`config.mk`:
```
export PLATFORM = asap7
export DESIGN_NAME = core_run_controller
export DESIGN_NICKNAME = d
export VERILOG_FILES = /design/src/rtl/core_run_controller.sv
export SDC_FILE = /design/constraint.sdc
export NUM_CORES = 1
export LEC_CHECK = 0
export BUFFER_PORTS_ARGS = -buffer_cell BUFx4_ASAP7_75t_R
export CORE_MARGIN = 2
export CORE_UTILIZATION = 55
export CORNER = TC
export CTS_CLUSTER_DIAMETER = 15
export DETAILED_ROUTE_END_ITERATION = 7
export HOLD_SLACK_MARGIN = 15.0
export MAX_ROUTING_LAYER = M5
export PLACE_DENSITY = 0.82
export SYNTH_ARGS = -nofsm -noshare
export SYNTH_HDL_FRONTEND = slang
export SYNTH_SLANG_ARGS = --single-unit
```
`constraint.sdc`:
```
# times in ps, capacitances in fF
create_clock -name clk -period 780 [get_ports clk]
set_input_delay 0 -clock clk [delete_from_list [all_inputs] [get_ports clk]]
set_output_delay 0 -clock clk [all_outputs]
set_load 5 [all_outputs]
```
`src/rtl/core_run_controller.sv`:
```
`timescale 1ns/1ps
// Boot/run sequencer: streams a program into the core's instruction memory,
// releases core reset, runs for a programmed cycle count, then reports done.
module core_run_controller #(
   parameter int INSTRUCTION_LEN = 32,
   parameter int IMEM_ADDR_SIZE  = 10,
   parameter int CYCLE_CNT_LEN   = 16,
   parameter int FLUSH_CYCLES    = 4
) (
   input  logic                       clk,
   input  logic                       rst,
   input  logic                       start,
   input  logic                       abort,
   input  logic                       load_valid,
   input  logic [INSTRUCTION_LEN-1:0] load_data,
   input  logic                       load_last,
   output logic                       load_ready,
   input  logic [CYCLE_CNT_LEN-1:0]   run_cycles,
   output logic                       ins_write,
   output logic [INSTRUCTION_LEN-1:0] instruction_out,
   output logic                       core_rst,
   output logic                       busy,
   output logic                       done,
   output logic [IMEM_ADDR_SIZE:0]    word_count,
   output logic                       overflow
);

   typedef enum logic [2:0] {
      S_IDLE, S_RSTP, S_LOAD, S_FLUSH, S_RUN, S_DONE
   } state_t;

   localparam int                  FLUSH_W    = (FLUSH_CYCLES > 1) ? $clog2(FLUSH_CYCLES) : 1;
   localparam logic [FLUSH_W-1:0]  FLUSH_LAST = FLUSH_W'(FLUSH_CYCLES - 1);
   localparam logic [IMEM_ADDR_SIZE:0] CAPACITY = {1'b1, {IMEM_ADDR_SIZE{1'b0}}};

   state_t                     state, state_nx;
   logic [FLUSH_W-1:0]         flush_cnt, flush_nx;
   logic [CYCLE_CNT_LEN-1:0]   run_cnt, run_nx;
   logic                       free_run, free_nx;
   logic [IMEM_ADDR_SIZE:0]    wc_nx;
   logic                       ovf_nx;
   logic                       wr_nx;
   logic [INSTRUCTION_LEN-1:0] data_nx;
   logic                       ready_nx, core_rst_nx, busy_nx, done_nx;

   always_ff @(posedge clk or negedge rst) begin
      if (!rst) begin
         state           <= S_IDLE;
         flush_cnt       <= '0;
         run_cnt         <= '0;
         free_run        <= 1'b0;
         word_count      <= '0;
         overflow        <= 1'b0;
         ins_write       <= 1'b0;
         instruction_out <= '0;
         load_ready      <= 1'b0;
         core_rst        <= 1'b0;
         busy            <= 1'b0;
         done            <= 1'b0;
      end else begin
         state           <= state_nx;
         flush_cnt       <= flush_nx;
         run_cnt         <= run_nx;
         free_run        <= free_nx;
         word_count      <= wc_nx;
         overflow        <= ovf_nx;
         ins_write       <= wr_nx;
         instruction_out <= data_nx;
         load_ready      <= ready_nx;
         core_rst        <= core_rst_nx;
         busy            <= busy_nx;
         done            <= done_nx;
      end
   end

   always_comb begin
      state_nx = state;
      flush_nx = flush_cnt;
      run_nx   = run_cnt;
      free_nx  = free_run;
      wc_nx    = word_count;
      ovf_nx   = overflow;
      wr_nx    = 1'b0;
      data_nx  = instruction_out;

      if (abort) begin
         state_nx = S_IDLE;
      end else begin
         unique case (state)
            S_IDLE: begin
               if (start) begin
                  state_nx = S_RSTP;
                  wc_nx    = '0;
                  ovf_nx   = 1'b0;
               end
            end
            S_RSTP: state_nx = S_LOAD;
            S_LOAD: begin
               if (load_valid && load_ready) begin
                  wr_nx   = 1'b1;
                  data_nx = load_data;
                  wc_nx   = word_count + 1'b1;
                  if (load_last) begin
                     run_nx   = run_cycles;
                     free_nx  = (run_cycles == '0);
                     flush_nx = '0;
                     state_nx = S_FLUSH;
                  end
               end else if (load_valid && word_count == CAPACITY) begin
                  // Program longer than memory: abandon the load without writing.
                  ovf_nx   = 1'b1;
                  state_nx = S_DONE;
               end
            end
            S_FLUSH: begin
               if (flush_cnt == FLUSH_LAST) state_nx = S_RUN;
               else                         flush_nx = flush_cnt + 1'b1;
            end
            S_RUN: begin
               if (!free_run) begin
                  if (run_cnt == CYCLE_CNT_LEN'(1)) state_nx = S_DONE;
                  else                               run_nx   = run_cnt - 1'b1;
               end
            end
            S_DONE: begin
               if (start) begin
                  state_nx = S_RSTP;
                  wc_nx    = '0;
                  ovf_nx   = 1'b0;
               end
            end
            default: state_nx = S_IDLE;
         endcase
      end

      // Outputs are decoded from the next state so the registered copies track the state.
      core_rst_nx = state_nx inside {S_LOAD, S_FLUSH, S_RUN, S_DONE};
      busy_nx     = state_nx inside {S_RSTP, S_LOAD, S_FLUSH, S_RUN};
      done_nx     = (state_nx == S_DONE);
      ready_nx    = (state_nx == S_LOAD) && (wc_nx < CAPACITY);
   end

endmodule

```
* Yosys cells after proc, flatten, opt, wreduce, memory -nomap -nowiden *
Index checks and enable logic that the tools add are counted.
Widths: inputs -> output; s select.

word-level totals
  output and inout port bits = 49
  bits in registers = 71
  bits of input ports = 54

operators by class
  equal/unequal tests = 21
  bitwise logic cells = 1
  reduce and logical (&&, ||, !) cells = 16
  add/subtract/negate cells = 3
  mux-type cells = 29
  magnitude comparators = 1

operators with widths
  cell                   number
  $mux 16                4
  $mux 11                3
  $pmux 16 s2            1
  $mux 3                 8
  $pmux 11 s2            1
  $eq 16x1->1 const B    1
  $logic_not 16->1       1
  $sub 16x1->16 const B  1
  $pmux 3 s5             1
  $ne 2x2->1 const B     7
  $eq 3x2->1 const B     4
  $eq 3x3->1 const B     4
  $add 11x1->11 const B  1
  $eq 11x11->1 const B   1
  $lt 11x11->1 const B   1
  $reduce_and 5->1       2
  $reduce_bool 4->1      2
  $eq 3x1->1 const B     2
  $mux 1                 6
  $mux 2                 3
  $reduce_and 6->1       1
  $reduce_bool 2->1      3
  $pmux 2 s2             1
  $reduce_and 4->1       1
  other kinds (9)        11

* Logic depth before layout (Yosys ltp) *
Gate-level depths: netlist (run 1).

  depth in word-level cells = 8
  mapped depth = 8
  mapped depth without buffers = 6

* Worst setup path after synthesis (run 1) *
Ideal clock, no wire load.

  path type = register -> register
  start point = register load_ready
  end point = register run_cnt[10]
  data required time = 761.2 ps
  path buffers = 2
  stages on the path, launching flop included = 8
  path slack = 483.6 ps
  clock period less this slack = 296.4 ps
  setup time = 18.8 ps
  arrival time = 277.5 ps
  cells stage by stage = DFFASRHQNx1 -> INVx1 -> AND5x1 -> AO21x1 -> AND3x2 -> BUFx6f -> BUFx6f -> AO22x2

on the way
  cells in the longest elaborated chain, start to end = 3

ends and longest elaborated chain
  what                               line  text
  start, declared                    17    output logic load_ready,
  start signal, assigned             69    load_ready <= ready_nx;
  $logic_and 1x1->1                  99    if (load_valid && load_ready) begin
  $ne 2x2->1 (no source line)        -
  $reduce_and 6->1 (no source line)  -
  end signal, assigned               63    run_cnt <= run_nx;
  end, declared                      38    logic [CYCLE_CNT_LEN-1:0] run_cnt, run_nx;

Every way passes these cells.
A chain may end at the register's enable or synchronous reset.

* Worst setup path after layout (run 1) *
  start point = register state[1]
  end point = register run_cnt[12]

on the way
  cells in the longest elaborated chain, start to end = 3

ends and longest elaborated chain
  what                                                                     line  text
  start, declared                                                          36    state_t state, state_nx;
  start signal, assigned                                                   61    state <= state_nx;
  $eq 3x3->1 / $eq 3x2->1 (equally long branches)                          89    unique case (state)
  $ne 2x2->1 (no source line) / $reduce_bool 2->1 (equally long branches)  -
  $reduce_and 6->1 (no source line)                                        -

Parallel ways exist; a longest one is shown, timed or not.

==> results of run 1 <==
-- registers in the layout, summed over array words and instances (netlist names) --
name,cells
word_count,11
flush_cnt,2
instruction_out,32
free_run,1
state,3
done,1
overflow,1
ins_write,1
load_ready,1
busy,1
run_cnt,16
core_rst,1
-- stage by stage --
step | power, W | hold WS, ps | instances | util
after global routing | 0.000234 | 15.8 | 806 | 0.855
after floorplan | 0.000130 | -21.2 | 470 | -
after detailed placement | 0.000154 | 35.7 | 627 | 0.717
final | 0.000227 | 15.7 | 806 | 0.855
after global placement | 0.000153 | 35.5 | 627 | 0.717
after CTS | 0.000223 | -26.2 | 772 | 0.829
-- worst paths after layout --
check	start	depth (start not counted)	to	slack, ps
max	state[1]	7	run_cnt[12]	291
min reg2reg	run_cnt[5]	1	run_cnt[5]	64
max reg2reg	state[1]	7	run_cnt[12]	291
min	rst	6	instruction_out[31]	16
min in group clk	start	6	state[2]	20
max in group asynchronous	rst	6	word_count[9]	713
-- power breakdown --
group          switching [W]  internal [W]  total (W)
clock              0.0000427     0.0000199  0.0000626
sequential        0.00000702     0.0000826  0.0000896
combinational      0.0000376     0.0000374  0.0000751
-- worst reg2reg max path: stages, from the launching register on --
cell	delay [ps]
DFFASRHQNx1	96
INVx2	28
OR3x1	115
OR4x1	66
AND3x2	65
OA211x2	78
BUFx2	21
AO21x1	21
-- per-layer routing --
| layer | share of wire | global-route usage | vias to the layer above |
|---|---|---|---|
| M7 | 0 | - | - |
| M2 | 0.32 | 0.204 | 2768 |
| M1 | - | - | 1925 |
| M5 | 0.049 | 0.0367 | 0 |
| M3 | 0.49 | 0.185 | 476 |
| M4 | 0.13 | 0.0306 | 74 |
| M6 | 0 | - | 0 |
-- layout make-up --
class,instances,share of cell area
clock buffer,10,0.0100
clock inverter,6,0.00650
sequential,71,0.324
multi-input combinational,239,0.289
timing repair buffer,265,0.270
tie,71,0.0374
tap,72,0.0253
inverter,72,0.0383
-- kinds of logic after synthesis --
family	count (synthesis)	share of synthesized area
buffers and inverters	89	0.0859
AO/OA/AOI/OAI	115	0.215
XOR/XNOR	5	0.0144
AND/OR/NAND/NOR	119	0.201
flip-flops	71	0.483
other	1	0.000785
-- synth_stat cells, types with 2 or more instances --
cell | n | area share
BUFx2 | 10 | 0.013
NAND2x1 | 11 | 0.017
AO21x1 | 56 | 0.088
AO21x2 | 3 | 0.0055
OR4x2 | 3 | 0.0063
BUFx6f | 4 | 0.010
OR5x1 | 5 | 0.010
AND2x2 | 45 | 0.071
AO22x2 | 6 | 0.016
AO32x1 | 3 | 0.0063
AO22x1 | 4 | 0.0094
OAI21x1 | 22 | 0.046
XNOR2x2 | 5 | 0.014
OA21x2 | 10 | 0.018
INVx2 | 2 | 0.0021
OA211x2 | 4 | 0.0084
DFFASRHQNx1 | 71 | 0.48
OR4x1 | 5 | 0.0092
AND4x1 | 4 | 0.0073
OR2x2 | 4 | 0.0063
INVx1 | 70 | 0.055
AND5x1 | 5 | 0.010
BUFx3 | 2 | 0.0031
OR3x1 | 15 | 0.024
AOI21x1 | 5 | 0.010
AND3x1 | 15 | 0.024
==> run summary, run 1 <==
The kind of start point of the critical path is a flip-flop. The synthesis-to-finish area growth works out to 49.1%. The areal power density over the cells came out at 2740 mW/mm^2. The transition at the pin with the smallest max-transition slack works out to 236 ps. The type of the tightest min-delay check was in -> async. The total routed wire length on the M2 layer is 513 um, and the post-synthesis instance area is 55.7 sq um.

Routability-driven placement finished with a final weighted congestion of 0.596. Layout cell share with drive strength beyond 1: 0.503. After detailed routing, the M3 layer carries 779 um of wire. The logs give 75.0 nW for the leakage power figure and 952 um for the half-perimeter wire length after placement.

Maximum count of clock buffers along a single path: 2. For this block, the routed nets add up to 1.58 mm of wire. The instance area after placement is 69.7 sq um, and the vias per cell is 6.50. The total of warnings raised by yosys was 1. STA classifies the critical path endpoint as a flip-flop. In this run the worst path has a maximum fanout of 30. Clock latency on the worst-skew pair, taken at its later pin, is 68 ps. Fill cells in the final layout number 384.

For this run, design rule violations remaining after detail routing come to 0. For the total global routing track utilization, the log shows 0.121. The width of the die was 14.1 um.

For the portion of the post-synthesis area used by sequential elements, the log shows 0.483. In the synthesized netlist the dominant register cell turns out to be DFFASRHQNx1. The die is 14.1 um tall.

The ratio of final minimum period to clock period is 0.627, and the share of flip-flops with an asynchronous set or reset after synthesis is 1.00. The run gives 0.264 as the worst slew margin relative to its limit. The post-synthesis area per instance was 0.139 sq um; the count of endpoints failing setup in the final report was 0. The tools report the via count of the first global-routing pass as 4,739.

The initial core utilization is 0.574. Adding up every negative setup slack in the final design gives 0 ps. The floorplan has 36 rows.

STA puts the critical path data arrival time at 554 ps. STA puts the critical path data required time at 845 ps. Cell class contributing the biggest share of worst-path delay: simple AND/OR/NAND/NOR gates. Setup repair after global routing left no endpoint under its margin. The critical path is of the reg -> reg type. The M4 wire length came out at 210 um. The die area came out at 198 sq um.

The root cell of the clock tree is BUFx2. Number of setup buffers added after CTS: 0. Once layout is done, the placed cells without fillers occupy 83.0 sq um. The most frequent standard cell in the layout excluding fill and tap cells was BUFx2. For this run, the detailed router's first-pass iteration total came to 4. 0 antenna diodes ended up in the layout. The area of the core is 97.1 sq um, and the total count of hold-check failures in the final report is 0. Synthesis produced a netlist whose cell count is 400.

The max-slew violation count was 0. The count of buffers from port buffering came out at 102. The multi-input logic area was 24.0 sq um; the pin count of the biggest net entering global routing was 72. The register bit count reported by yosys is 71, and the critical path's largest stage delay is 114 ps. Dividing the detail-routed wire length by the instance count gives 1.96 um. The detail route stage leaves a number of antenna-violating nets equal to 0.

Static timing analysis puts the maximum clock frequency at 2.04 GHz. OpenSTA, run right after detailed placement, puts the worst setup slack at 323 ps. The H-tree was split into 3 levels.

The run finished with clean final reports. In the final design database the tool counted 783 nets. The tools report the via count as 5,243. In this run, the number of DRC markers left after iteration 0 of detailed routing was 151. Counting every sink on the clock net gives 71. Clock period minus final worst setup slack: 489 ps. Across the run, the number of max-cap violations was 0. TritonCTS built the clock tree. For the final database, setup skew stands at 7.83 ps. The clock-pin slew reported for the worst setup and hold paths after clock tree synthesis is 42 ps. Slowest stage cell on the critical path: OR3x1. The setup slack after layout is 291 ps, and the area occupied by registers is 26.9 sq um.

The residual overflow from global routing is 0. The library cells used most frequently in the layout, excluding fill and tap cells, are 171 x BUFx2, 102 x BUFx4, 71 x DFFASRHQNx1, 71 x TIEHIx1, 70 x INVx1. Together, buffers and inverters on the worst path number 2. The cts-stage hold buffer count was 129; the I/O pin total was 103.

The worst-case IR drop observed on VDD is 0.00123 V. The first global-routing pass estimated 2.39 mm of wire. Walking the worst path, the cells encountered are INVx2 -> OR3x1 -> OR4x1 -> AND3x2 -> OA211x2 -> BUFx2 -> AO21x1.

The unique cell type count in the Yosys netlist was 37; the number of buffers created by CTS was 9.
Note: power is estimated with default switching activity, not from simulation.
==> inputs of run 2 (changes only) <==
- CORE_UTILIZATION: 55 -> 50
- PLACE_DENSITY: 0.82 -> 0.79
- clock period: 780 -> 410 ps (I/O delays scaled with it)
==> run summary, run 2 (same netlist as run 1, synthesis figures left out) <==
The tools report the cts-stage hold buffer count as 133 (was 129). The clock network latency to the later pin of the worst-skew pair was 65 ps (was 68 ps). The half-perimeter wire length after placement was 965 um (was 952 um); the transition at the pin with the smallest max-transition slack was 132 ps (was 236 ps). The DRC violation count after routing is 0 (unchanged), and the length of the first detailed-routing pass in iterations is 4 (unchanged). Most frequent cells in the layout: 169 x BUFx2, 102 x BUFx4, 71 x DFFASRHQNx1, 71 x TIEHIx1, 70 x INVx1 (was 171 x BUFx2, 102 x BUFx4, 71 x DFFASRHQNx1, 71 x TIEHIx1, 70 x INVx1).

The tools report the worst reg2reg path startpoint as state[0] (was state[1]). The pin count of the biggest net entering global routing is 72 (unchanged). Origin of the worst setup path: state[0] (was state[1]). The count of cells along the worst register-to-register path was 7 (unchanged). The leakage power figure is 76.2 nW (was 75.0 nW). The tools report the reported max-cap violation count as 0 (unchanged). The total count of hold-check failures in the final report came out at 0 (unchanged).

CP Cell Sequence: AND2x2 -> AND5x1 -> AO21x1 -> AND3x2 -> BUFx3 -> OAI21x1 -> AO22x2 (was INVx2 -> OR3x1 -> OR4x1 -> AND3x2 -> OA211x2 -> BUFx2 -> AO21x1). The area of the core came out at 107 sq um (was 97.1 sq um). The areal power density over the cells is 5390 mW/mm^2 (was 2740 mW/mm^2).

The initial core utilization is 0.518 (was 0.574). The last weighted congestion value of the routability-driven placer was 0.579 (was 0.596); the width of the die was 14.6 um (was 14.1 um). The clock period minus final worst setup slack works out to 359 ps (was 489 ps). For the maximum achievable frequency, the log shows 2.78 GHz (was 2.04 GHz). Top Registers: instruction_out (32), run_cnt (16), word_count (11) (unchanged). Setup repair after global routing left no endpoint under its margin. The root cell of the clock tree is BUFx2 (unchanged). The largest fanout on the critical path is 22 (was 30), and the die area is 212 sq um (was 198 sq um).

The end-of-flow core utilization was 0.779 (was 0.855); the required time of the critical path was 470 ps (was 845 ps). The maximum resistive drop on vdd is 0.00253 V (was 0.00123 V). The count of inserted antenna diode cells came out at 0 (unchanged). The tools report the clock skew after layout as 5.71 ps (was 7.83 ps).

I/O pin total: 103 (unchanged). The kind of start point of the critical path is a flip-flop (unchanged). The ratio of final minimum period to clock period is 0.876 (was 0.627). The run gives 71 (unchanged) as the TritonCTS sink count. The post-detailed-routing wire length was 1.53 mm (was 1.58 mm); the number of standard-cell rows in the floorplan was 38 (was 36). The global-route wire length before repair came out at 2.30 mm (was 2.39 mm).

The cell class contributing the biggest share of worst-path delay is simple AND/OR/NAND/NOR gates (unchanged). The run gives 9 (unchanged) as the number of buffers created by CTS. For the first-iteration detailed-routing DRC count, the log shows 158 (was 151). The run gives 70.2 sq um (was 69.7 sq um) as the instance area after placement. The tools report the final-layout setup total negative slack as 0 ps (unchanged).

The run finished with clean final reports. The register with the highest flop count was instruction_out (unchanged). The critical path's largest stage delay is 93 ps (was 114 ps), and the number of cells on the critical path is 7 (unchanged). The run gives 786 (was 783) as the post-layout net count. The type of the tightest min-delay check is in -> async (unchanged). The worst slew margin relative to its limit is 0.589 (was 0.264), and the area of all placed cells without fillers is 83.7 sq um (was 83.0 sq um). The type of the setup path with the least slack is reg -> reg (unchanged). For the max-slew violation count, the log shows 0 (unchanged).

The maximum count of clock buffers along a single path is 2 (unchanged). The number of nets still failing antenna checks after routing came out at 0 (unchanged). The total global routing track utilization was 0.109 (was 0.121). The clock-pin slew reported for the worst setup and hold paths after clock tree synthesis came out at 35 ps (was 42 ps).

The number of buffers and inverters on the critical path works out to 1 (was 2). The vias per cell is 6.32 (was 6.50), and the via count of the first global-routing pass is 4,552 (was 4,739). Layout cell share with drive strength beyond 1: 0.504 (was 0.503). The run gives 5,133 (was 5,243) as the via count. The slowest stage cell on the critical path is DFFASRHQNx1 (was OR3x1).

The data arrival time of the critical path was 420 ps (was 554 ps). TritonCTS built the clock tree. The height of the die was 14.6 um (was 14.1 um). The run gives 0 (unchanged) as the count of endpoints failing setup in the final report.

Most frequent standard cell in the layout excluding fill and tap cells: BUFx2 (unchanged). For the number of levels in the clock H-tree, the log shows 3 (unchanged). The synthesis-to-finish area growth came out at 50.3% (was 49.1%). The logs give 0 (unchanged) for the residual overflow from global routing and 0 (unchanged) for the number of setup buffers added after CTS. The average wire per standard cell was 1.88 um (was 1.96 um). The number of flip-flops under the largest register name works out to 32 (unchanged).

The count of buffers from port buffering was 102 (unchanged). The capturing element type of the critical path is a flip-flop (unchanged).
==> run 2: cell types whose count changed in the layout (fill, tap and decap cells not counted) <==
cell / change
BUFx10: +2
INVx3: -2
BUFx3: +5
INVx4: -1
BUFx8: +2
INVx5: -1
INVx6: -1
BUFx2: -2
==> run 2: tightest hold or removal path, stage by stage <==
cell   delay (ps)
BUFx2          14
BUFx2          17
BUFx2          16
BUFx4          21
BUFx2          18
BUFx8          36
==> run 2: worst paths after layout <==
check	end	slack (ps)
max	run_cnt[2]	51
min	instruction_out[27]	19
max reg2reg	run_cnt[2]	51
min reg2reg	run_cnt[5]	64
max in group asynchronous	run_cnt[14]	337
min in group clk	word_count[1]	20
==> run 2: cell type report <==
cell class              instances  area (sq um)
clock inverters                 1        0.0875
well taps                      76          2.22
repair buffers                268          22.7
multi-input cells             239          24.0
inverters                      72          3.18
fillers                       508          23.8
clock buffers                  14          1.59
tie cells                      71          3.11
flip-flops and latches         71          26.9
==> run 2: power breakdown <==
part / switching, W / internal [W] / total (W)
clock network: 0.0000705 / 0.0000678 / 0.000138
logic: 0.0000718 / 0.0000715 / 0.000143
registers: 0.0000124 / 0.000157 / 0.000170
total: 0.000155 / 0.000297 / 0.000452
==> run 2: metrics by stage <==
step | power [W] | hold slack (ps) | cells | setup WS (ps)
6_report | 0.000452 | 19.1 | 812 | 50.6
5_1_grt | 0.000466 | 15.6 | 812 | 42.0
4_1_cts | 0.000445 | -22.7 | 784 | 53.9
3_5_place_dp | 0.000294 | 35.7 | 636 | 52.5
3_3_place_gp | 0.000293 | 35.6 | 636 | 57.8
2_1_floorplan | 0.000248 | -21.2 | 470 | 114
==> run 2: metal layers <==
layer / track usage / routed length [um]
M7: - / 0
M6: - / 0
M5: 0.0329 / 63
M4: 0.0216 / 155
M3: 0.166 / 751
M2: 0.188 / 557
==> inputs of run 3 (changes only) <==
- BUFFER_PORTS_ARGS: -buffer_cell BUFx4_ASAP7_75t_R -> -buffer_cell BUFx2_ASAP7_75t_R
- CELL_PAD_IN_SITES_DETAIL_PLACEMENT: not set -> 0
- CELL_PAD_IN_SITES_GLOBAL_PLACEMENT: not set -> 1
- CORE_UTILIZATION: 50 -> 39
- PLACE_DENSITY: 0.79 -> 0.78
==> run summary, run 3 (same netlist as run 1, synthesis figures left out) <==
The number of nets still failing antenna checks after routing is 0 (unchanged). Maximum achievable frequency: 2.76 GHz (was 2.78 GHz). For the post-layout net count, the log shows 787 (was 786). Switching component of the power: 0.000154 W (was 0.000155 W).

Along the worst hold path, the cell count comes to 6. The run gives 0.590 (was 0.779) as the end-of-flow core utilization. Destination of the worst register-to-register timing path: run_cnt[14] (was run_cnt[2]). The logs give 0.598 (was 0.579) for the last weighted congestion value of the routability-driven placer and 0 (unchanged) for the count of inserted antenna diode cells.

The I/O pin total is 103 (unchanged). The total global routing track utilization is 0.0915 (was 0.109). The register with the highest flop count was instruction_out (unchanged).

The type of the tightest min-delay check was in -> reg (was in -> async). The most frequent standard cell in the layout excluding fill and tap cells was BUFx2 (unchanged). The clock network power share was 0.346 (was 0.306); the width of the die was 16.0 um (was 14.6 um). The clock period minus final worst setup slack is 362 ps (was 359 ps). For the residual overflow from global routing, the log shows 0 (unchanged).

The slowest stage cell on the critical path was DFFASRHQNx1 (unchanged). Via count: 4,998 (was 5,133). The M4 wire length is 159 um (was 155 um).

The worst hold path terminates at run_cnt[0]. The number of cells in the finished layout apart from fillers is 824 (was 812), and the areal power density over the cells is 5630 mW/mm^2 (was 5390 mW/mm^2). The layout cell share with drive strength beyond 1 was 0.505 (was 0.504); the synthesis-to-finish area growth was 46.1% (was 50.3%).

The flow ran to the end, and the final reports show no timing, DRC or antenna violations. The cell total after placement is 648 (was 636), and the first-iteration detailed-routing DRC count is 122 (was 158). CP Cell Sequence: AND2x2 -> AND5x1 -> AO21x1 -> AND3x2 -> BUFx3 -> AO21x1 -> OAI21x1 -> BUFx2 (was AND2x2 -> AND5x1 -> AO21x1 -> AND3x2 -> BUFx3 -> OAI21x1 -> AO22x2). The required time of the critical path was 470 ps (about the same); the max-slew violation count was 0 (unchanged). The vias per cell is 6.07 (was 6.32). The transition at the pin with the smallest max-transition slack works out to 218 ps (was 132 ps). The largest fanout on the critical path is 19 (was 22). For the maximum resistive drop on vdd, the log shows 0.00212 V (was 0.00253 V). In this design, the critical path's most frequently occurring cell is AO21x1. The worst reg2reg path startpoint is state[0] (unchanged).

The slack of the worst reg-to-reg path is 48 ps (was 51 ps), and the clock network latency to the later pin of the worst-skew pair is 63 ps (was 65 ps). Setup repair after global routing left no endpoint under its margin. The share of total power in sequential cells was 0.371 (was 0.376); the half-perimeter wire length after placement was 987 um (was 965 um). The type of the setup path with the least slack was reg -> reg (unchanged). The DRC violation count after routing came out at 0 (unchanged).

The count of cells along the worst register-to-register path was 8 (was 7); the instance area after placement was 67.7 sq um (was 70.2 sq um). The post-detailed-routing wire length was 1.48 mm (was 1.53 mm). The kind of start point of the critical path was a flip-flop (unchanged). The tools report the pin count of the biggest net entering global routing as 46 (was 72).

The count of endpoints failing setup in the final report is 0 (unchanged). The length of the first detailed-routing pass in iterations was 4 (unchanged); the number of flip-flops under the largest register name was 32 (unchanged). Initial core utilization: 0.404 (was 0.518). The worst slew margin relative to its limit is 0.320 (was 0.589), and the clock skew after layout is 4.36 ps (was 5.71 ps).

Most frequent cells in the layout: 263 x BUFx2, 71 x DFFASRHQNx1, 71 x TIEHIx1 (was 169 x BUFx2, 102 x BUFx4, 71 x DFFASRHQNx1, 71 x TIEHIx1, 70 x INVx1). The tools report the capturing element type of the critical path as a flip-flop (unchanged). The leakage power figure came out at 69.7 nW (was 76.2 nW). The height of the die is 16.0 um (was 14.6 um), and the internal power contribution is 0.000304 W (was 0.000297 W). The clock-pin slew reported for the worst setup and hold paths after clock tree synthesis is 23 ps (was 35 ps).

The TritonCTS sink count was 71 (unchanged). The number of buffers created by CTS was 9 (unchanged); the critical path's largest stage delay was 90 ps (was 93 ps). Count of buffers from port buffering: 102 (unchanged). The root cell of the clock tree is BUFx4 (was BUFx2).

The data arrival time of the critical path came out at 422 ps (was 420 ps). The area of all placed cells without fillers came out at 81.4 sq um (was 83.7 sq um). The final-layout setup total negative slack came out at 0 ps (unchanged). The run gives 0 (unchanged) as the total count of hold-check failures in the final report.

The run gives 4,499 (was 4,552) as the via count of the first global-routing pass. The highest routing layer actually used is M5 (unchanged). The combinational group share of total power was 0.283 (was 0.318); the reported max-cap violation count was 0 (unchanged). Fraction of power spent switching nets: 0.336 (was 0.343). The maximum count of clock buffers along a single path is 2 (unchanged), and the number of levels in the clock H-tree is 3 (unchanged). The number of setup buffers added after CTS was 0 (unchanged). Worst min-delay path startpoint: run_cycles[0].

The number of standard-cell rows in the floorplan was 43 (was 38). Top Registers: instruction_out (32), run_cnt (16), word_count (11) (unchanged). TritonCTS built the clock tree. For the global-route wire length before repair, the log shows 2.26 mm (was 2.30 mm). The total routed wire length on the M2 layer came out at 564 um (was 557 um).

The area of the core came out at 138 sq um (was 107 sq um). The M3 wirelength from detailed routing is 677 um (was 751 um), and the ratio of final minimum period to clock period is 0.883 (was 0.876). The average wire per standard cell is 1.80 um (was 1.88 um). The die area was 254 sq um (was 212 sq um).
[run 3: changes by cell type in the layout (fill, tap and decap cells not counted)]
| cell | before | now |
|---|---|---|
| BUFx4 | 102 | 9 |
| BUFx3 | 5 | 7 |
| INVx3 | 0 | 1 |
| INVx4 | 1 | 0 |
| BUFx8 | 4 | 3 |
| BUFx2 | 169 | 263 |
[run 3: worst max-delay path: cells and delay by family, from the launching register on]
family,cells,cell delay (ps)
and+or+nand+nor,3,149
buffers and inverters,2,59
DFF,1,90
AOI/OAI and AO/OA,3,54
[run 3: worst max path at each step]
stage / startpoint / end / slack [ps] / cells after the start
after global routing: state[0] / run_cnt[14] / 41 / 8
final: state[0] / run_cnt[14] / 48 / 8
after detailed placement: state[0] / run_cnt[10] / 61 / 7
after global placement: state[0] / run_cnt[7] / 63 / 7
after floorplan: load_ready / run_cnt[10] / 114 / 7
after CTS: state[0] / run_cnt[14] / 54 / 8
[run 3: layout make-up]
| cell class | instances | area, sq um |
|---|---|---|
| clock buffer | 15 | 1.92 |
| clock inverter | 1 | 0.0729 |
| fill | 701 | 56.6 |
| inverter | 72 | 3.18 |
| multi-input combinational | 239 | 24.0 |
| sequential | 71 | 26.9 |
| tap | 86 | 2.51 |
| tie | 71 | 3.11 |
| timing repair buffer | 269 | 19.7 |
[run 3: routing by layer]
metal	GRT usage	vias up
M7	-	-
M6	-	0
M5	0.0324	0
M4	0.0227	58
M3	0.133	345
M2	0.156	2662
M1	-	1933
[run 3: power by group through the flow]
stage	registers (W)	logic, W	clock network (W)
after CTS	0.000170	0.000125	0.000161
final	0.000170	0.000130	0.000158
after global placement	0.000174	0.000107	0
after global routing	0.000171	0.000136	0.000167
after detailed placement	0.000174	0.000108	0
after floorplan	0.000172	0.0000758	0
[run 3: through the flow]
step / hold WS (ps) / setup slack [ps] / total power, W
floorplan: -21.2 / 114 / 0.000248
global placement: 30.8 / 62.9 / 0.000281
detailed placement: 31.6 / 60.6 / 0.000282
CTS: -24.3 / 54.2 / 0.000456
global route: 16.7 / 41.0 / 0.000473
finish: 20.0 / 48.0 / 0.000458
[run 3: timing repair]
action                                  CTS  global route
endpoints found under the hold margin   110            41
resized for setup                         0             0
endpoints found under the setup margin    0             0
hold buffers                            136            24
